===== src/rtl/hash_pkg.sv =====
// hash_pkg: state codes and round geometry shared by the
// hash round controller, the round tracker and their benches.
package hash_pkg;

  typedef enum logic [2:0] {
    IDLE       = 3'd0,
    WAIT_BYTE  = 3'd1,
    LOAD       = 3'd2,
    ROUND_EXEC = 3'd3,
    FINAL_HASH = 3'd4,
    DONE       = 3'd5,
    ERROR      = 3'd6
  } state_t;

  localparam int ROUNDS = 36;
  localparam int STEPS  = 8;
  localparam int ROUND_CYCLES = ROUNDS * STEPS;

  localparam logic [2:0] FINAL_HASH_CODE = 3'd4;

endpackage


===== src/rtl/hash_watchdog.sv =====
// hash_watchdog: per-visit cycle counter; expire is high for the
// single cycle where the count reaches limit-1 while enabled.
module hash_watchdog #(
  parameter int W = 9
) (
  input  logic         clk,
  input  logic         reset_n,
  input  logic         clear,
  input  logic         en,
  input  logic [W-1:0] limit,
  output logic         expire
);

  logic [W-1:0] cnt;

  always_ff @(posedge clk or negedge reset_n) begin
    if (!reset_n) begin
      cnt <= '0;
    end else if (clear) begin
      cnt <= '0;
    end else if (en) begin
      cnt <= cnt + W'(1);
    end
  end

  assign expire = en && (cnt == limit - W'(1));

endmodule


===== src/rtl/hash_round_ctrl.sv =====
// hash_round_ctrl: accepts message bytes and sequences one round pass
// per byte through the tracker, then the final round and hash_valid.
module hash_round_ctrl
  import hash_pkg::*;
#(
  parameter int BYTE_W         = 8,
  parameter int LEN_W          = 16,
  parameter int TIMEOUT_CYCLES = 320
) (
  input  logic              clk,
  input  logic              reset_n,
  input  logic              start,
  input  logic              abort,
  input  logic              msg_valid,
  input  logic              msg_last,
  input  logic [BYTE_W-1:0] msg_data,
  output logic              msg_ready,
  input  logic              round_done,
  input  logic              final_round_done,
  output logic              round_exec_active,
  output logic              final_round_active,
  output logic [2:0]        state,
  output logic [2:0]        final_hash_state,
  output logic              load_en,
  output logic [BYTE_W-1:0] byte_q,
  output logic [LEN_W-1:0]  byte_count,
  output logic              hash_valid,
  output logic              busy,
  output logic              err
);

  localparam int WD_W = $clog2(TIMEOUT_CYCLES + 1);

  state_t cur;
  state_t nxt;
  logic   last_q;
  logic   accept;
  logic   new_hash;
  logic   wd_en;
  logic   wd_clear;
  logic   wd_expire;

  assign wd_en    = (cur == ROUND_EXEC) || (cur == FINAL_HASH);
  assign wd_clear = (nxt != cur);

  hash_watchdog #(
    .W (WD_W)
  ) u_wd (
    .clk    (clk),
    .reset_n(reset_n),
    .clear  (wd_clear),
    .en     (wd_en),
    .limit  (WD_W'(TIMEOUT_CYCLES)),
    .expire (wd_expire)
  );

  always_comb begin
    nxt      = cur;
    accept   = 1'b0;
    new_hash = 1'b0;
    if (abort) begin
      nxt = IDLE;
    end else begin
      unique case (cur)
        IDLE, ERROR: begin
          if (start) begin
            nxt      = WAIT_BYTE;
            new_hash = 1'b1;
          end
        end
        WAIT_BYTE: begin
          if (msg_valid) begin
            nxt    = LOAD;
            accept = 1'b1;
          end
        end
        LOAD: nxt = ROUND_EXEC;
        // done beats the watchdog on the boundary cycle
        ROUND_EXEC: begin
          if (round_done) begin
            nxt = last_q ? FINAL_HASH : WAIT_BYTE;
          end else if (wd_expire) begin
            nxt = ERROR;
          end
        end
        FINAL_HASH: begin
          if (final_round_done) begin
            nxt = DONE;
          end else if (wd_expire) begin
            nxt = ERROR;
          end
        end
        DONE:    nxt = IDLE;
        default: nxt = IDLE;
      endcase
    end
  end

  always_ff @(posedge clk or negedge reset_n) begin
    if (!reset_n) begin
      cur        <= IDLE;
      byte_q     <= '0;
      byte_count <= '0;
      last_q     <= 1'b0;
      err        <= 1'b0;
    end else begin
      cur <= nxt;
      if (new_hash) begin
        byte_count <= '0;
        last_q     <= 1'b0;
        err        <= 1'b0;
      end
      if (accept) begin
        byte_q <= msg_data;
        last_q <= msg_last;
        if (byte_count != '1) begin
          byte_count <= byte_count + LEN_W'(1);
        end
      end
      if (nxt == ERROR) begin
        err <= 1'b1;
      end
    end
  end

  assign state              = cur;
  assign final_hash_state   = FINAL_HASH_CODE;
  assign msg_ready          = (cur == WAIT_BYTE);
  assign load_en            = (cur == LOAD);
  assign round_exec_active  = (cur == ROUND_EXEC);
  assign final_round_active = (cur == FINAL_HASH);
  assign hash_valid         = (cur == DONE);
  assign busy = !((cur == IDLE) || (cur == DONE) || (cur == ERROR));

endmodule


===== config.mk =====
export PLATFORM = ihp-sg13g2
export DESIGN_NAME = hash_round_ctrl
export DESIGN_NICKNAME = d
export VERILOG_FILES = /design/src/rtl/hash_pkg.sv /design/src/rtl/hash_watchdog.sv /design/src/rtl/hash_round_ctrl.sv
export SDC_FILE = /design/constraint.sdc
export NUM_CORES = 1
export LEC_CHECK = 0
export ABC_AREA = 0
export BUFFER_PORTS_ARGS = -buffer_cell sg13g2_buf_2
export CORE_ASPECT_RATIO = 1.25
export CORE_MARGIN = 20
export CORE_UTILIZATION = 50
export CTS_BUF_LIST = sg13g2_buf_4
export DETAILED_ROUTE_END_ITERATION = 10
export PLACE_DENSITY = 0.84
export SETUP_SLACK_MARGIN = 0.05
export SYNTH_ARGS = -nofsm -noshare
export SYNTH_HDL_FRONTEND = slang
export SYNTH_SLANG_ARGS = --single-unit

===== constraint.sdc =====
create_clock -name clk -period 2 [get_ports clk]
set_input_delay 0.4 -clock clk [delete_from_list [all_inputs] [get_ports clk]]
set_output_delay 0.4 -clock clk [all_outputs]
set_load 0.02 [all_outputs]

===== ihp-sg13g2_excerpts/config.mk =====
# Some lines of ihp-sg13g2/config.mk
# A value set with ?= is a default, which the design's own settings replace.
export DONT_USE_CELLS += \
sg13g2_lgcp_1 \
sg13g2_sighold \
sg13g2_slgcp_1 \
sg13g2_dfrbp_2
export IO_PLACER_V ?= Metal2
export IO_PLACER_H ?= Metal3
export CORE_MARGIN ?= 17.5
export PLACE_DENSITY ?= 0.65
export MIN_ROUTING_LAYER    ?= Metal2
export MAX_ROUTING_LAYER    ?= Metal5

===== ihp-sg13g2_excerpts/tech.lef =====
# Some lines of ihp-sg13g2/lef/sg13g2_tech.lef
LAYER Metal2
  TYPE ROUTING ;
  DIRECTION VERTICAL ;
  PITCH 0.48 ;
  WIDTH 0.20 ;
END Metal2
LAYER Metal3
  TYPE ROUTING ;
  DIRECTION HORIZONTAL ;
  PITCH 0.42 ;
  WIDTH 0.20 ;
END Metal3
LAYER Metal4
  TYPE ROUTING ;
  DIRECTION VERTICAL ;
  PITCH 0.48 ;
  WIDTH 0.20 ;
END Metal4
LAYER Metal5
  TYPE ROUTING ;
  DIRECTION HORIZONTAL ;
  PITCH 0.42 ;
  WIDTH 0.20 ;
END Metal5
# Some lines of ihp-sg13g2/lef/sg13g2_stdcell.lef
SITE CoreSite
  CLASS CORE ;
  SIZE 0.48 BY 3.78 ;
END CoreSite

===== ihp-sg13g2_excerpts/setRC.tcl =====
# Some lines of ihp-sg13g2/setRC.tcl
# Resistance in kohm and capacitance in pF, per um of wire. Final timing uses extracted values instead.
set_layer_rc -layer Metal2 -resistance 2.53519E-03 -capacitance 1.69121E-04
set_layer_rc -layer Metal3 -resistance 1.54329E-03 -capacitance 1.82832E-04
set_layer_rc -layer Metal4 -resistance 6.31424E-04 -capacitance 1.66454E-04
set_layer_rc -layer Metal5 -resistance 6.84051E-04 -capacitance 8.57431E-05
set_wire_rc -signal -resistance 2.07259E-03 -capacitance 1.73072E-04
set_wire_rc -clock -resistance 2.48603E-03 -capacitance 1.44812E-04

===== ihp-sg13g2_excerpts/cells.lib =====
/* An excerpt, not the whole library; the values are those that the flow read. Cells: for some kinds
   of gate, the type with the most instances after synthesis (run 1). Some cells of the worst setup
   path after synthesis (run 1) are included. Delay tables are given for some arcs of that path, cut
   to the rows and columns near its slews and loads. Of an arc's conditions, only those that set its
   delay on the path are kept. Further tables are examples, with their first few index points only.
   Other cells, attributes and tables are omitted. */
/* ihp-sg13g2/lib/sg13g2_stdcell_typ_1p20V_25C.lib */
library (sg13g2_stdcell_typ_1p20V_25C) {
  delay_model : table_lookup;
  capacitive_load_unit (1,pf);
  leakage_power_unit : "1pW";
  time_unit : "1ns";
  voltage_unit : "1V";
  nom_temperature : 25;
  nom_voltage : 1.2;
  operating_conditions (sg13g2_stdcell_typ_1p20V_25C) {
    process : 1;
    temperature : 25;
    voltage : 1.2;
  }
  lu_table_template (TIMING_DELAY_7x7ds1) {
    variable_1 : input_net_transition;
    variable_2 : total_output_net_capacitance;
  }
  power_lut_template (passive_POWER_7x1ds1) {
    variable_1 : input_transition_time;
  }
  cell (sg13g2_a221oi_1) {
    area : 14.5152;
    pin (Y) {
      direction : "output";
      function : "!((A1*A2)+(B1*B2)+C1)";
      timing () {
        related_pin : "B1";
        timing_sense : negative_unate;
        timing_type : combinational;
        when : "(A1 * !A2 * B2 * !C1)";
        cell_fall (TIMING_DELAY_7x7ds1) {
          index_1 ("0.0186, 0.0966");
          index_2 ("0.001, 0.0234");
          values ( \
            "0.0456987, 0.140543", \
            "0.0772352, 0.182867" \
          );
        }
      }
    }
    pin (A1) {
      direction : "input";
      capacitance : 0.00296655;
    }
    pin (A2) {
      direction : "input";
      capacitance : 0.00300247;
    }
    pin (B1) {
      direction : "input";
      capacitance : 0.00292453;
    }
    pin (B2) {
      direction : "input";
      capacitance : 0.00302059;
    }
    pin (C1) {
      direction : "input";
      capacitance : 0.0028559;
    }
  }
  cell (sg13g2_buf_2) {
    area : 9.072;
    pin (X) {
      direction : "output";
      function : "A";
      timing () {
        related_pin : "A";
        timing_sense : positive_unate;
        timing_type : combinational;
        cell_rise (TIMING_DELAY_7x7ds1) {
          index_1 ("0.0186, 0.0966, 0.174, 0.3294");
          index_2 ("0.001, 0.0468");
          values ( \
            "0.0560683, 0.126202", \
            "0.0935084, 0.164723", \
            "0.117733, 0.190429", \
            "0.152792, 0.229717" \
          );
        }
      }
    }
    pin (A) {
      direction : "input";
      capacitance : 0.00261926;
    }
  }
  cell (sg13g2_dfrbpq_1) {
    area : 48.9888;
    cell_leakage_power : 510.516;
    pin (Q) {
      direction : "output";
      function : "IQ";
      timing () {
        related_pin : "CLK";
        timing_sense : non_unate;
        timing_type : rising_edge;
        cell_rise (TIMING_DELAY_7x7ds1) {
          index_1 ("0.0186, 0.0966");
          index_2 ("0.001, 0.0234, 0.039");
          values ( \
            "0.156312, 0.221556, 0.264872", \
            "0.193883, 0.259702, 0.303134" \
          );
        }
      }
    }
    pin (CLK) {
      direction : "input";
      capacitance : 0.00276968;
      internal_power () {
        rise_power (passive_POWER_7x1ds1) {
          index_1 ("0.0186, 0.0966");
          values ( \
            "0.0110468, 0.0106605" \
          );
        }
      }
    }
    pin (D) {
      direction : "input";
      capacitance : 0.00141962;
    }
    pin (RESET_B) {
      direction : "input";
      capacitance : 0.00508666;
    }
    ff (IQ,IQN) {
      clear : "RESET_B'";
      clocked_on : "CLK";
      next_state : "D";
    }
  }
  cell (sg13g2_nand3b_1) {
    area : 12.7008;
    pin (Y) {
      direction : "output";
      function : "!(!A_N*B*C)";
      timing () {
        related_pin : "C";
        timing_sense : negative_unate;
        timing_type : combinational;
        cell_fall (TIMING_DELAY_7x7ds1) {
          index_1 ("0.0186, 0.0966, 0.174");
          index_2 ("0.001, 0.0234, 0.039");
          values ( \
            "0.0602347, 0.196311, 0.289526", \
            "0.0852217, 0.226951, 0.320666", \
            "0.10193, 0.253028, 0.347963" \
          );
        }
      }
    }
    pin (A_N) {
      direction : "input";
      capacitance : 0.00222256;
    }
    pin (B) {
      direction : "input";
      capacitance : 0.00297309;
    }
    pin (C) {
      direction : "input";
      capacitance : 0.00298984;
    }
  }
  cell (sg13g2_nor2_1) {
    area : 7.2576;
    cell_leakage_power : 82.9235;
    pin (Y) {
      direction : "output";
      function : "!(A+B)";
    }
    pin (A) {
      direction : "input";
      capacitance : 0.00304068;
    }
    pin (B) {
      direction : "input";
      capacitance : 0.00291906;
    }
  }
  cell (sg13g2_nor2b_2) {
    area : 12.7008;
    pin (Y) {
      direction : "output";
      function : "!(A+!B_N)";
      timing () {
        related_pin : "B_N";
        timing_sense : positive_unate;
        timing_type : combinational;
        cell_rise (TIMING_DELAY_7x7ds1) {
          index_1 ("0.174, 0.3294, 0.6408");
          index_2 ("0.001, 0.0468, 0.078");
          values ( \
            "0.14183, 0.278166, 0.368214", \
            "0.178896, 0.316831, 0.406917", \
            "0.230183, 0.372619, 0.462722" \
          );
        }
      }
    }
    pin (A) {
      direction : "input";
      capacitance : 0.00567165;
    }
    pin (B_N) {
      direction : "input";
      capacitance : 0.00268047;
    }
  }
  cell (sg13g2_nor4_1) {
    area : 10.8864;
    pin (Y) {
      direction : "output";
      function : "!(A+B+C+D)";
      timing () {
        related_pin : "B";
        timing_sense : negative_unate;
        timing_type : combinational;
        cell_fall (TIMING_DELAY_7x7ds1) {
          index_1 ("0.0186, 0.0966");
          index_2 ("0.001, 0.0234");
          values ( \
            "0.0302122, 0.0833234", \
            "0.0628627, 0.130771" \
          );
        }
      }
    }
    pin (A) {
      direction : "input";
      capacitance : 0.00298675;
    }
    pin (B) {
      direction : "input";
      capacitance : 0.003003;
    }
    pin (C) {
      direction : "input";
      capacitance : 0.00297233;
    }
    pin (D) {
      direction : "input";
      capacitance : 0.00283259;
    }
  }
  cell (sg13g2_o21ai_1) {
    area : 9.072;
    cell_leakage_power : 126.64;
    pin (Y) {
      direction : "output";
      function : "!((A1+A2)*B1)";
      timing () {
        related_pin : "B1";
        timing_sense : negative_unate;
        timing_type : combinational;
        when : "(!A1 * A2)";
        cell_rise (TIMING_DELAY_7x7ds1) {
          index_1 ("0.0966, 0.174, 0.3294");
          index_2 ("0.001, 0.0234, 0.039");
          values ( \
            "0.049992, 0.147256, 0.200681", \
            "0.0625123, 0.18345, 0.241251", \
            "0.0802571, 0.241576, 0.311932" \
          );
        }
      }
    }
    pin (A1) {
      direction : "input";
      capacitance : 0.00337155;
    }
    pin (A2) {
      direction : "input";
      capacitance : 0.0033406;
    }
    pin (B1) {
      direction : "input";
      capacitance : 0.00320963;
    }
  }
}

After elaboration in Yosys (flattened, before gate mapping)
Index checks and enable logic that the tools add are counted.

storage, ports and cells
  output and inout port bits = 37
  bits of input ports = 16
  logic and storage cells = 50
  bits in registers = 38

cells by class
  $add $sub $neg = 2
  reduce and logical (&&, ||, !) cells = 10
  eq/ne operators = 10
  muxes and demuxes = 22

operators with widths
  kind                                                              count
  16-bit 2-to-1 mux                                                 3
  3-bit 2-to-1 mux                                                  7
  9-bit 2-to-1 mux                                                  2
  16-bit by 1-bit adder with 16-bit output (second input constant)  1
  16-bit != test (second input constant)                            1
  3-bit one-hot mux with 5 select lines                             1
  3-bit == test (second input constant)                             4
  9-bit by 1-bit adder with 9-bit output (second input constant)    1
  9-bit == test (second input constant)                             1
  1-bit 2-to-1 mux                                                  9
  3-bit by 2-bit == test with 1-bit output (second input constant)  2
  2-bit nonzero test                                                3
  3-bit by 1-bit == test with 1-bit output (second input constant)  1
  3-bit zero test                                                   1
  1-bit logical OR                                                  3
  3-bit != test                                                     1
  2-bit OR reduction                                                1
  1-bit logical AND                                                 1
  1-bit zero test                                                   1

Logic depth before layout (Yosys ltp)
Gate-level depths: netlist (run 1).

  depth in word-level cells = 9
  gate-level depth with buffers = 8
  depth with buffers taken out = 6

By module
Synthesis (run 1) repeated with hierarchy kept, for this count alone.

second synthesis, totals
  cell total of the unflattened synthesis = 256
  area total of the unflattened synthesis = 4040.6 um^2

by module, submodules not included
  module           seq. area each (um^2)  cells each  area an instance (um^2)  times used
  hash_round_ctrl  1420.7                 181         2883.0                   1
  hash_watchdog    440.9                  75          1157.5                   1

Least setup slack after synthesis (run 1)
OpenSTA, ideal clock, no wires.

  path type = register -> register
  start = register cur[1], in the netlist state[1]
  end = register u_wd.cnt[0]
  path slack = 0.560 ns
  buffers on the path = 2
  period minus slack after synthesis = 1.440 ns
  arrival time = 1.306 ns
  cell stages (with the launch flop) = 9
  setup time = 0.135 ns
  required time = 1.865 ns
  cell sequence = dfrbpq_1 buf_8 nand3b_1 o21ai_1 nor2b_2 a221oi_1 a221oi_1 buf_2 nor4_1

on the way
  cells in the longest elaborated chain, start to end = 9
  elaborated cells on any way between the ends = 19
  classes of those cells = eq/ne: 6; mux: 8; reduce/logical: 5

ends and longest elaborated chain
  what                                                                       line                                          text
  from (decl)                                                                hash_round_ctrl.sv:34                         state_t cur;
  from (signal assigned)                                                     hash_round_ctrl.sv:107                        cur <= nxt;
  3-bit by 2-bit == test with 1-bit output or 3-bit == test (tied branches)  hash_round_ctrl.sv:43, hash_round_ctrl.sv:64
  1-bit logical OR                                                           hash_round_ctrl.sv:43                         assign wd_en = (cur == ROUND_EXEC) || (cur == FINAL_HASH);
  1-bit logical AND                                                          hash_watchdog.sv:26                           assign expire = en && (cnt == limit - W'(1));
  3-bit 2-to-1 mux                                                           hash_round_ctrl.sv:82, hash_round_ctrl.sv:89
  3-bit 2-to-1 mux, on equally long branches                                 hash_round_ctrl.sv:87, hash_round_ctrl.sv:80
  3-bit one-hot mux with 5 select lines                                      hash_round_ctrl.sv:64                         unique case (cur)
  3-bit 2-to-1 mux                                                           hash_round_ctrl.sv:61                         if (abort) begin
  3-bit != test                                                              hash_round_ctrl.sv:44                         assign wd_clear = (nxt != cur);
  9-bit 2-to-1 mux or 2-bit nonzero test (tied branches)                     -
  to (signal assigned)                                                       hash_watchdog.sv:22                           cnt <= cnt + W'(1);
  to (decl)                                                                  hash_watchdog.sv:14                           logic [W-1:0] cnt;

Several ways; a longest one is shown, not always the timed one.
A chain may end at the register's enable or synchronous reset.

Worst setup path after layout (run 1)
  start = register cur[2], in the netlist state[2]
  end = register u_wd.cnt[7]

The elaborated chain is that of the path after synthesis.

The excerpt's cells in the synthesized netlist (run 1)
instances and area
  library cell      count  total area (um^2)
  dfrbpq_1          38     1861.6
  nor2_1            20     145.2
  o21ai_1           18     163.3
  nor4_1            10     108.9
  buf_2             4      36.3
  a221oi_1          3      43.5
  nand3b_1          3      38.1
  nor2b_2           1      12.7
  other types (25)  126    1324.5
  all cells         223    3734.0

Slew, load and delay along the worst setup path after synthesis (run 1)
OpenSTA, ideal clock, no wires.

launch
  path type = register -> register
  clock arrival at the launching flip-flop = 0.0000 ns

arcs
  library cell  arc     transitions  slew at the input (ns)  fanout  output load (pF)  arc delay (ns)  output arrival (ns)
  dfrbpq_1      CLK->Q  rise->rise   0.0000                  2       0.0287            0.2272          0.2272
  buf_8         A->X    rise->rise   0.1244                  8       0.0281            0.1134          0.3406
  nand3b_1      C->Y    rise->fall   0.0322                  6       0.0182            0.1696          0.5101
  o21ai_1       B1->Y   fall->rise   0.1787                  6       0.0194            0.1632          0.6733
  nor2b_2       B_N->Y  rise->rise   0.2254                  4       0.0137            0.1920          0.8654
  a221oi_1      B1->Y   rise->fall   0.0826                  2       0.0058            0.0937          0.9591
  a221oi_1      A2->Y   fall->rise   0.0825                  1       0.0027            0.1583          1.1174
  buf_2         A->X    rise->rise   0.1041                  9       0.0269            0.1363          1.2536
  nor4_1        B->Y    rise->fall   0.0675                  1       0.0014            0.0519          1.3055

end of the path
  arrival time = 1.3055 ns
  required time = 1.8650 ns
  path slack = 0.5595 ns

==> results by group, run 1 <==
Yosys
  • Area share of the leading cell type in the synthesized netlist: 49.85%
  • Post-synthesis compound-gate area fraction: 9.863%
  • Cell taking the most area after synthesis: dfrbpq_1
  • Sequential-to-total area share from yosys stat: 49.85%
  • Synth Area per Inst: 16.74 sq um
  • YS warnings: 1
  • Simple-gate area share of the yosys netlist: 25.51%
  • Xor and xnor fraction of the mapped netlist area: 4.665%
  • Largest family of logic cells by synthesized area: simple AND/OR/NAND/NOR gates
  • Netlist Area Pre-Place: 3734 sq um
  • Cell count after synthesis: 223
  • Mux cell area share after synthesis: 4.373%
  • Top post-synthesis cells by area: dfrbpq_1 50%, mux2_1 4.4%, o21ai_1 4.4%
  • #FFs+latches synth: 38
  • Yosys cell types: 33

Routing
  • WL Metal2: 3.883 mm
  • Post-Route WL: 6.990 mm
  • Starting DRC count in detailed routing: 100
  • Metal4 WL: 138 microns
  • Routed wl Metal3: 2.968 mm
  • DR vias: 1774
  • Antenna-violating nets left: 0
  • Via density: 6.160
  • DRC errors left: 0
  • Drt pass-1 iters: 4
  • WL per Instance: 24.27 microns
  • Uppermost routed layer: Metal4

STA
  • Worst Skew: 0.008076 ns
  • Setup TNS: 0 ns
  • Max-fanout violation count: 0
  • RSZ-0062 raised after global routing: no
  • # setup viols final: 0
  • Slew margin rel.: 88.83%
  • Max Transition Viols Final: 0
  • Max frequency: 622.4 MHz
  • Fin. Hold Viols: 0
  • Post-route minimum period: 1.607 ns
  • Worst-Margin Slew: 0.2802 ns
  • Post-route clock period utilization: 80.34%

Clock network
  • H-tree levels: 3
  • CTS buffer count: 9
  • Clk Latency, worst-skew pair: 0.23 ns
  • Post-CTS resize count: 0
  • CTS tree: done
  • Hold buffers post-CTS: 0
  • Worst-path clk slew: 0.04 ns
  • Deepest clock path buffer count: 2
  • Sink Count: 38
  • Post-CTS setup buffers: 0
  • Clk root buf: buf_4

Layout
  • Net count, final: 304
  • Most common cell after layout, fill and taps aside: buf_2
  • Post-route cell area: 4326 sq um
  • Most frequent cells in the layout: 49 x buf_2, 38 x dfrbpq_1, 20 x nor2_1, 19 x buf_1, 18 x o21ai_1
  • Share of cells above drive strength 1: 21.18%
  • Synth-to-Final Area Change: 15.84%
  • Antenna cells: 0

Setup path
  • Crit path DAT: 1.71 ns
  • R2r startpoint: state[2]
  • Worst R2R End: u_wd.cnt[7]
  • Startpoint types: register
  • Crit path cell chain: nand2b_1 -> o21ai_1 -> nor2b_2 -> a221oi_1 -> a221oi_1 -> buf_1 -> nor4_1
  • Slowest Stage Delay on Critical Path: 0.27 ns
  • CP dominant cell by count: a221oi_1
  • Required @ worst endpoint: 2.10 ns
  • CP max FO: 8
  • R2R Setup Slk: 0.39 ns
  • Setup CP Type: reg -> reg
  • Slowest CP cell: o21ai_1
  • R2r worst-path depth: 7
  • Crit. End Element: register

Power and ir drop
  • Maximum VDD drop: 4955 uV
  • Pwr Density: 390.7 nW/um^2
  • Leakage power: 188.0 nW

Global route
  • Vias in the first global route: 1747
  • Largest net degree at the start of global routing: 9
  • Initial antenna violation count: 0
  • GR Util All Layers: 6.294%
  • GRT Residual Overflow: 0
  • Global-route wire length before repair: 10.89 mm

Place
  • PortBufs: 49
  • Post-DP HPWL: 5.596 mm
  • Placed inst area: 4184 sq um
  • Gpl congestion: 0.5135

Floorplan
  • Core area: 6967 sq um
  • Die H: 136.6 microns
  • Starting density of the core: 53.59%
  • Die Footprint: 16020 sq um
  • TAP cells: 0
  • Cell row count: 24
  • Top Ports: 53
  • Die span in x: 117.3 microns

Run status
  • Status: completed

Hold path
  • Hold Crit Depth: 2
  • Hold path start: err
  • Worst Hold Class: reg -> reg
  • Worst Hold Path EP: err

Run
  • Max-cap violations: 0
## routing by layer
metal,vias up,GRT usage (%)
Metal1,947,-
Metal2,792,16.49
Metal3,35,9.697
Metal4,0,0
Metal5,-,0
## kinds of logic (layout without fill, tap and decap cells)
| kind of cell | after synthesis | count (layout) |
|---|---|---|
| simple gates | 99 | 99 |
| flops | 38 | 38 |
| compound gates | 37 | 37 |
| buf+inv | 26 | 90 |
| xor+xnor | 12 | 12 |
| mux | 9 | 9 |
| other cells | 2 | 3 |
## layout make-up
| class | instances | area, sq um |
|---|---|---|
| tie cells | 3 | 21.77 |
| clock inverters | 2 | 10.89 |
| flip-flops and latches | 38 | 1862 |
| inverters | 11 | 59.88 |
| multi-input cells | 157 | 1658 |
| clock buffers | 9 | 130.6 |
| repair buffers | 68 | 582.4 |
| fillers | 364 | 2642 |
## metrics by stage
stage / total power (W) / hold slack, ns / setup WS (ns) / std cells / util (%)
3_5_place_dp: 0.001372 / 0.2858 / 0.3793 / 277 / 60.05
3_3_place_gp: 0.001365 / 0.2828 / 0.4095 / 277 / 60.05
4_1_cts: 0.001704 / 0.2987 / 0.4054 / 288 / 62.08
6_report: 0.001690 / 0.2969 / 0.3933 / 288 / 62.08
2_1_floorplan: 0.001272 / 0.2878 / 0.5595 / 224 / -
5_1_grt: 0.001754 / 0.3178 / 0.2600 / 288 / 62.08
## flip-flops by register name, indices dropped and copies added, names as in the netlist
name,flops
last_q,1
byte_q,8
byte_count,16
state,3
err,1
u_wd.cnt,9
## critical path: cells and delay by family, from the launching register on
| family | cells | cell delay, ns |
|---|---|---|
| AOI/OAI and AO/OA | 3 | 0.58 |
| and+or+nand+nor | 3 | 0.44 |
| buffers and inverters | 1 | 0.21 |
| DFF | 1 | 0.25 |
## synth_stat cells
master and instances:
a21o_1 4, a21oi_1 11, a221oi_1 3, a22oi_1 1, and2_1 5, and3_1 5, and4_1 5, buf_1 9
buf_2 4, buf_4 1, buf_8 1, dfrbpq_1 38, inv_1 11, mux2_1 9, nand2_1 12, nand2b_1 3
nand2b_2 1, nand3_1 4, nand3b_1 3, nand4_1 3, nor2_1 20, nor2b_1 6, nor2b_2 1, nor3_1 14
nor4_1 10, nor4_2 1, o21ai_1 18, or2_1 4, or4_1 2, tiehi 1, tielo 1, xnor2_1 8
xor2_1 4
## worst max path at each step
stage | start | endpoint | cells after the start
2_1_floorplan | state[1] | u_wd.cnt[0] | 8
3_3_place_gp | abort | byte_q[3] | 6
3_5_place_dp | abort | byte_q[4] | 6
4_1_cts | state[1] | byte_q[4] | 6
5_1_grt | state[2] | u_wd.cnt[1] | 7
6_report | state[2] | u_wd.cnt[7] | 7
## power breakdown
part / internal [W] / total (W) / switching (W)
combinational: 0.0000906 / 0.000216 / 0.000125
clock: 0.000168 / 0.000332 / 0.000164
sequential: 0.00111 / 0.00114 / 0.0000282
No activity file was read; power rests on OpenSTA's default activity.
==> run 2: changes to the inputs <==
PLACE_DENSITY = 0.87   (was 0.84)
clock period = 1.35 ns   (was 2 ns; I/O delays follow)
==> run 2 against run 1 <==
Compared with the run above:
- design area grew 13%
- via count grew 13%
- non-clock buffer count grew 38
- final cell count grew 15%
- die area is the same
- highest routed layer unchanged
==> results by group, run 2 (synthesis results as in run 1) <==
Run status
  • Status: completed

Place
  • Post-DP HPWL: 5.863 mm (+4.8%)
  • Gpl congestion: 0.5028 (-2.1%)
  • Place WS: 0.009644 ns (-0.3697 ns)
  • PortBufs: 49 (unchanged)
  • Placed inst area: 4309 sq um (+3.0%)

Floorplan
  • Starting density of the core: 53.59% (unchanged)
  • TAP cells: 0 (unchanged)
  • Core area: 6967 sq um (unchanged)
  • Die H: 136.6 microns (unchanged)
  • Die span in x: 117.3 microns (unchanged)
  • Cell row count: 24 (unchanged)
  • Die Footprint: 16020 sq um (unchanged)
  • Top Ports: 53 (unchanged)

STA
  • Worst Skew: 0.005301 ns (-0.002775 ns)
  • Setup TNS: 0 ns (unchanged)
  • Worst-Margin Slew: 0.2267 ns (-0.05344 ns)
  • Max frequency: 742.5 MHz (+19%)
  • Setup ws final: 0.003279 ns (-0.3900 ns)
  • Max-fanout violation count: 0 (unchanged)
  • Post-route minimum period: 1.347 ns (-0.2600 ns)
  • Minimum hold slack: 0.2378 ns (-0.05910 ns)
  • Max Transition Viols Final: 0 (unchanged)
  • # setup viols final: 0 (unchanged)
  • Fin. Hold Viols: 0 (unchanged)
  • Post-route clock period utilization: 99.76% (+19 points)
  • RSZ-0062 raised after global routing: yes
  • Slew margin rel.: 90.96% (+2.1 points)

Setup path
  • Slowest Stage Delay on Critical Path: 0.23 ns (-0.04 ns)
  • Startpoint types: register
  • R2R Setup Slk: 0.003 ns (-0.39 ns)
  • Crit path DAT: 1.46 ns (-0.25 ns)
  • R2r startpoint: u_wd.cnt[5]
  • Crit. End Element: register
  • Required @ worst endpoint: 1.46 ns (-0.64 ns)
  • Setup CP Type: reg -> reg
  • Worst R2R End: u_wd.cnt[0]
  • R2r worst-path depth: 8 (+1)
  • CP Buf/Inv Count: 2 (+1)
  • CP max FO: 6 (-2)
  • Crit path cell chain: nand3_1 -> or4_1 -> buf_2 -> nor2_2 -> a221oi_1 -> a221oi_1 -> buf_4 -> nor4_2
  • Slowest CP cell: a221oi_1
  • CP dominant cell by count: a221oi_1
  • Crit-path leading delay family: simple AND/OR/NAND/NOR gates

Global route
  • Metal4 usage: 0% (unchanged)
  • GR Util All Layers: 6.946% (+0.65 points)
  • Initial antenna violation count: 0 (unchanged)
  • Metal3 Use GR: 9.653% (-0.044 points)
  • Layer with the highest usage: Metal2
  • Vias in the first global route: 1891 (+8.2%)
  • GRT Residual Overflow: 0 (unchanged)
  • Metal2 usage: 19.66% (+3.2 points)
  • Global-route wire length before repair: 12.07 mm (+11%)
  • Largest net degree at the start of global routing: 9 (unchanged)

Clock network
  • Sink Count: 38 (unchanged)
  • CTS tree: done
  • Clk Latency, worst-skew pair: 0.22 ns (about the same)
  • CTS buffer count: 9 (unchanged)
  • H-tree levels: 3 (unchanged)
  • Worst-path clk slew: 0.05 ns (about the same)
  • Deepest clock path buffer count: 2 (unchanged)
  • Clk root buf: buf_4
  • Hold buffers post-CTS: 0 (unchanged)

Layout
  • Synth-to-Final Area Change: 30.76%
  • Area of the multi-input gates: 1822 sq um (+9.8%)
  • Most frequent cells in the layout: 56 x buf_2, 44 x buf_1, 29 x dfrbpq_1, 18 x inv_1, 18 x o21ai_1
  • Largest registers: byte_count x16, u_wd.cnt x9, byte_q x8
  • Register Area: 1878 sq um (+0.88%)
  • # fillers: 337 (-7.4%)
  • Max reg flops: 16 (unchanged)
  • Share of cells above drive strength 1: 32.63% (+11 points)
  • Reg with most FFs: byte_count
  • Antenna cells: 0 (unchanged)
  • Net count, final: 342 (+13%)
  • Most common cell after layout, fill and taps aside: buf_2
  • Post-route cell area: 4883 sq um (+13%)

Hold path
  • Worst Hold Path EP: byte_q[3]
  • Worst Hold Class: in -> reg
  • Hold path start: msg_data[3]
  • Hold Crit Depth: 2 (unchanged)

Power and ir drop
  • Leakage power: 158.1 nW (-16%)
  • Maximum VDD drop: 4691 uV (-5.3%)
  • Clk pwr share: 20.3% (+0.7 points)
  • Seq pwr share: 65.8% (-1.8 points)
  • Net Sw Frac: 19.69% (+0.88 points)
  • Pwr Density: 526.2 nW/um^2 (+35%)
  • Pint: 0.002063 W (+50%)
  • NetSw: 0.0005059 W (+59%)
  • Combinational fraction of design power: 13.9% (+1.1 points)
  • Power, Total: 0.002569 W (+52%)

Routing
  • Drt pass-1 iters: 4 (unchanged)
  • DRC errors left: 0 (unchanged)
  • DR vias: 2001 (+13%)
  • Starting DRC count in detailed routing: 103 (+3.0%)
  • Via density: 6.045 (-1.9%)
  • WL per Instance: 23.92 microns (-1.5%)
  • Post-Route WL: 7.916 mm (+13%)
  • Antenna-violating nets left: 0 (unchanged)

Run
  • Max-cap violations: 0 (unchanged)
-- run 2: cell types whose count changed in the layout (fill, tap and decap cells not counted), sizes merged --
cell  delta
inv      +5
buf     +38
-- run 2: worst reg2reg max path, stage by stage (launching register included) --
cell,delay [ns]
dfrbpq_2,0.20
nand3_1,0.10
or4_1,0.22
buf_2,0.11
nor2_2,0.05
a221oi_1,0.09
a221oi_1,0.23
buf_4,0.19
nor4_2,0.05
-- run 2: worst max-delay path by stage --
stage	startpoint	end	slack, ns	depth (start not counted)
final	u_wd.cnt[5]	u_wd.cnt[0]	0.003	8
after global routing	u_wd.cnt[5]	u_wd.cnt[5]	-0.09	8
after CTS	u_wd.cnt[3]	u_wd.cnt[2]	0.04	8
after detailed placement	u_wd.cnt[5]	u_wd.cnt[7]	0.01	7
after global placement	state[0]	u_wd.cnt[3]	0.03	7
after floorplan	state[1]	u_wd.cnt[0]	-0.03	8
-- run 2: cell type report --
type | instances | share of cell area, %
multi-input combinational | 157 | 37.31
clock buffer | 9 | 2.676
tie | 3 | 0.4459
inverter | 11 | 1.226
sequential | 38 | 38.46
clock inverter | 7 | 0.7804
timing repair buffer | 106 | 19.10
-- run 2: what timing repair did --
item | in CTS | in global routing
gates resized for setup | 5 | 37
setup endpoints to repair | 18 | 24
setup buffers | 17 | 10
pin swaps | 6 | 24
-- run 2: per-stage QoR --
step                instances  utilization (%)
floorplan                 224                -
global route              331            70.08
finish                    331            70.08
CTS                       324            66.30
global placement          291            61.85
detailed placement        291            61.85
-- run 2: power groups by stage --
stage / registers, W / clock network [W] / logic [W]
finish: 0.00169 / 0.000521 / 0.000358
global route: 0.00170 / 0.000578 / 0.000386
CTS: 0.00169 / 0.000535 / 0.000341
detailed placement: 0.00171 / 0 / 0.000337
global placement: 0.00170 / 0 / 0.000329
floorplan: 0.00176 / 0 / 0.000134
-- run 2: routing by layer --
layer	up-vias	routed length (microns)
Metal4	0	386
Metal3	65	3056
Metal1	1020	-
Metal5	-	0
Metal2	916	4472
==> run 3: changes to the inputs <==
CAP_MARGIN = 10   (was not set)
GPL_TIMING_DRIVEN = 0   (was not set)
==> run 3 against run 2 <==
Compared with the run above:
- the flow now finishes with violations (setup timing)
- combinational power up 24%
- worst hold slack lost 0.012 ns
- final cell count up 13%
- design area increased by 14%
- routed wire length up 36%
- sequential cell count did not move
- die area unchanged
- global-route usage up 1.6 points
- total power up 4.2%
- non-clock buffer count grew 43
- sequential share of layout area is 4.5 points lower
- count of clock-buffer cells in the layout stayed put
==> results by group, run 3 (synthesis results as in run 1) <==
Run status
  • Status: complete, but fails checks
  • Failing checks: setup timing

Routing
  • DRC errors left: 0 (unchanged)
  • Antenna-violating nets left: 0 (unchanged)
  • Drt pass-1 iters: 4 (unchanged)
  • Via density: 6.307 (+4.3%)
  • DR vias: 2359 (+18%)
  • Starting DRC count in detailed routing: 205 (+99%)
  • Post-Route WL: 10.80 mm (+36%)
  • WL per Instance: 28.89 microns (+21%)

Setup path
  • Crit path DAT: 1.50 ns (+0.04 ns)
  • R2r worst-path depth: 14 (+6)
  • Crit path cell chain: nand3_1 -> buf_1 -> buf_1 -> buf_1 -> buf_1 -> buf_1 -> buf_1 -> buf_1 -> buf_1 -> buf_1 -> buf_1 -> nor2_2 -> xnor2_1 -> nor4_1
  • Required @ worst endpoint: 1.45 ns (about the same)
  • Setup CP Type: reg -> reg
  • CP max FO: 2 (-4)
  • Slowest Stage Delay on Critical Path: 0.20 ns (-0.03 ns)
  • Startpoint types: register
  • CP dominant cell by count: buf_1
  • R2r startpoint: u_wd.cnt[5]
  • R2R Setup Slk: -0.06 ns (-0.06 ns)
  • Crit. End Element: register
  • Worst R2R End: u_wd.cnt[6]
  • Slowest CP cell: dfrbpq_2

Floorplan
  • Core area: 6967 sq um (unchanged)
  • TAP cells: 0 (unchanged)
  • Top Ports: 53 (unchanged)
  • Die Footprint: 16020 sq um (unchanged)
  • Starting density of the core: 53.59% (unchanged)
  • Cell row count: 24 (unchanged)
  • Die span in x: 117.3 microns (unchanged)
  • Die H: 136.6 microns (unchanged)

Clock network
  • Clk Latency, worst-skew pair: 0.23 ns (about the same)
  • Deepest clock path buffer count: 2 (unchanged)
  • CTS buffer count: 9 (unchanged)
  • Hold buffers post-CTS: 0 (unchanged)
  • Clk root buf: buf_4
  • CTS tree: done
  • H-tree levels: 3 (unchanged)
  • Worst-path clk slew: 0.05 ns (about the same)
  • Sink Count: 38 (unchanged)

STA
  • Worst Skew: 0.008843 ns (+0.003542 ns)
  • Minimum hold slack: 0.2261 ns (-0.01174 ns)
  • Max frequency: 711.3 MHz (-4.2%)
  • Setup ws final: -0.05581 ns (-0.05909 ns)
  • Max Transition Viols Final: 0 (unchanged)
  • RSZ-0062 raised after global routing: yes
  • Setup TNS: -0.2609 ns (-0.2609 ns)
  • Max-fanout violation count: 0 (unchanged)
  • Slew margin rel.: 90.14% (-0.82 points)
  • Fin. Hold Viols: 0 (unchanged)
  • Worst-Margin Slew: 0.2472 ns (+0.02053 ns)
  • Post-route minimum period: 1.406 ns (+0.05909 ns)
  • Post-route clock period utilization: 104.1% (+4.4 points)
  • # setup viols final: 9 (+9)

Layout
  • Share of cells above drive strength 1: 36.10% (+3.5 points)
  • Largest registers: byte_count x16, u_wd.cnt x9, byte_q x8
  • Most frequent cells in the layout: 73 x buf_1, 55 x buf_2, 24 x dfrbpq_1, 18 x o21ai_1
  • Antenna cells: 0 (unchanged)
  • Register Area: 1887 sq um (+0.48%)
  • Max reg flops: 16 (unchanged)
  • Area of the multi-input gates: 1862 sq um (+2.2%)
  • Reg with most FFs: byte_count
  • Net count, final: 385 (+13%)
  • Most common cell after layout, fill and taps aside: buf_1
  • # fillers: 252 (-25%)
  • Synth-to-Final Area Change: 48.64%
  • Non-filler cells, final: 374 (+13%)

Place
  • Placed cells: 290 (-0.34%)
  • Place WS: -0.3908 ns (-0.4005 ns)
  • PortBufs: 48 (-2.0%)
  • Post-DP HPWL: 6.257 mm (+6.7%)
  • Gpl congestion: 0.5035 (+0.14%)

Global route
  • Vias in the first global route: 2137 (+13%)
  • Initial antenna violation count: 0 (unchanged)
  • GRT Residual Overflow: 0 (unchanged)
  • Global-route wire length before repair: 14.81 mm (+23%)
  • Largest net degree at the start of global routing: 9 (unchanged)
  • GR Util All Layers: 8.586% (+1.6 points)

Run
  • Max-cap violations: 0 (unchanged)

Hold path
  • Hold path start: msg_last
  • Hold Crit Depth: 3 (+1)
  • Worst Hold Path EP: last_q
  • Worst Hold Class: in -> reg

Power and ir drop
  • Maximum VDD drop: 3957 uV (-16%)
  • Pwr Density: 482.3 nW/um^2 (-8.3%)
  • Leakage power: 140.2 nW (-11%)
[run 3: changes by cell type in the layout (fill, tap and decap cells not counted), sizes merged]
cell  change
buf      +43
[run 3: worst max path at each step]
| stage | from | endpoint | slack [ns] | depth (start not counted) |
|---|---|---|---|---|
| floorplan | state[1] | u_wd.cnt[0] | -0.03 | 8 |
| global placement | state[1] | u_wd.cnt[1] | -0.23 | 8 |
| detailed placement | state[1] | u_wd.cnt[1] | -0.39 | 9 |
| CTS | state[2] | byte_count[9] | 0.02 | 10 |
| global route | u_wd.cnt[5] | u_wd.cnt[6] | -0.14 | 14 |
| finish | u_wd.cnt[5] | u_wd.cnt[6] | -0.06 | 14 |
[run 3: cell type report]
cell class | instances | share of cell area, %
plain buffers | 14 | 3.956
clock buffers | 9 | 2.354
clock inverters | 7 | 0.6865
inverters | 11 | 1.111
multi-input cells | 157 | 33.54
flip-flops and latches | 38 | 34.00
tie cells | 3 | 0.3923
repair buffers | 135 | 23.96
[run 3: worst max-delay path, delay by kind of cell (launching register included)]
kind / cells / cell delay [ns]
simple gates: 3 / 0.27
xor+xnor: 1 / 0.07
flops: 1 / 0.20
buf+inv: 10 / 0.74
[run 3: report_power, final]
group,switching (W),internal (W)
Sequential,0.0000396,0.00165
Clock,0.000279,0.000260
Combinational,0.000240,0.000205
[run 3: per-layer routing]
layer / track usage [%] / routed length (microns) / up-vias
Metal2: 25.25 / 5763 / 1075
Metal3: 10.69 / 3776 / 179
Metal4: 0.7690 / 1257 / 2
Metal5: 0 / 7 / -
Metal1: - / - / 1103
[run 3: timing repair]
| item | CTS | global route |
|---|---|---|
| setup buffers | 50 | 28 |
| pin swaps | 20 | 33 |
| endpoints found under the setup margin | 37 | 37 |
| resized for setup | 53 | 39 |
[run 3: per-stage QoR]
| step | instance area [sq um] | utilization, % | power [W] |
|---|---|---|---|
| after CTS | 5186 | 74.43 | 0.002620 |
| final | 5550 | 79.66 | 0.002677 |
| after detailed placement | 4347 | 62.40 | 0.002059 |
| after global routing | 5550 | 79.66 | 0.002764 |
| after floorplan | 3781 | - | 0.001892 |
| after global placement | 4217 | 60.52 | 0.002030 |
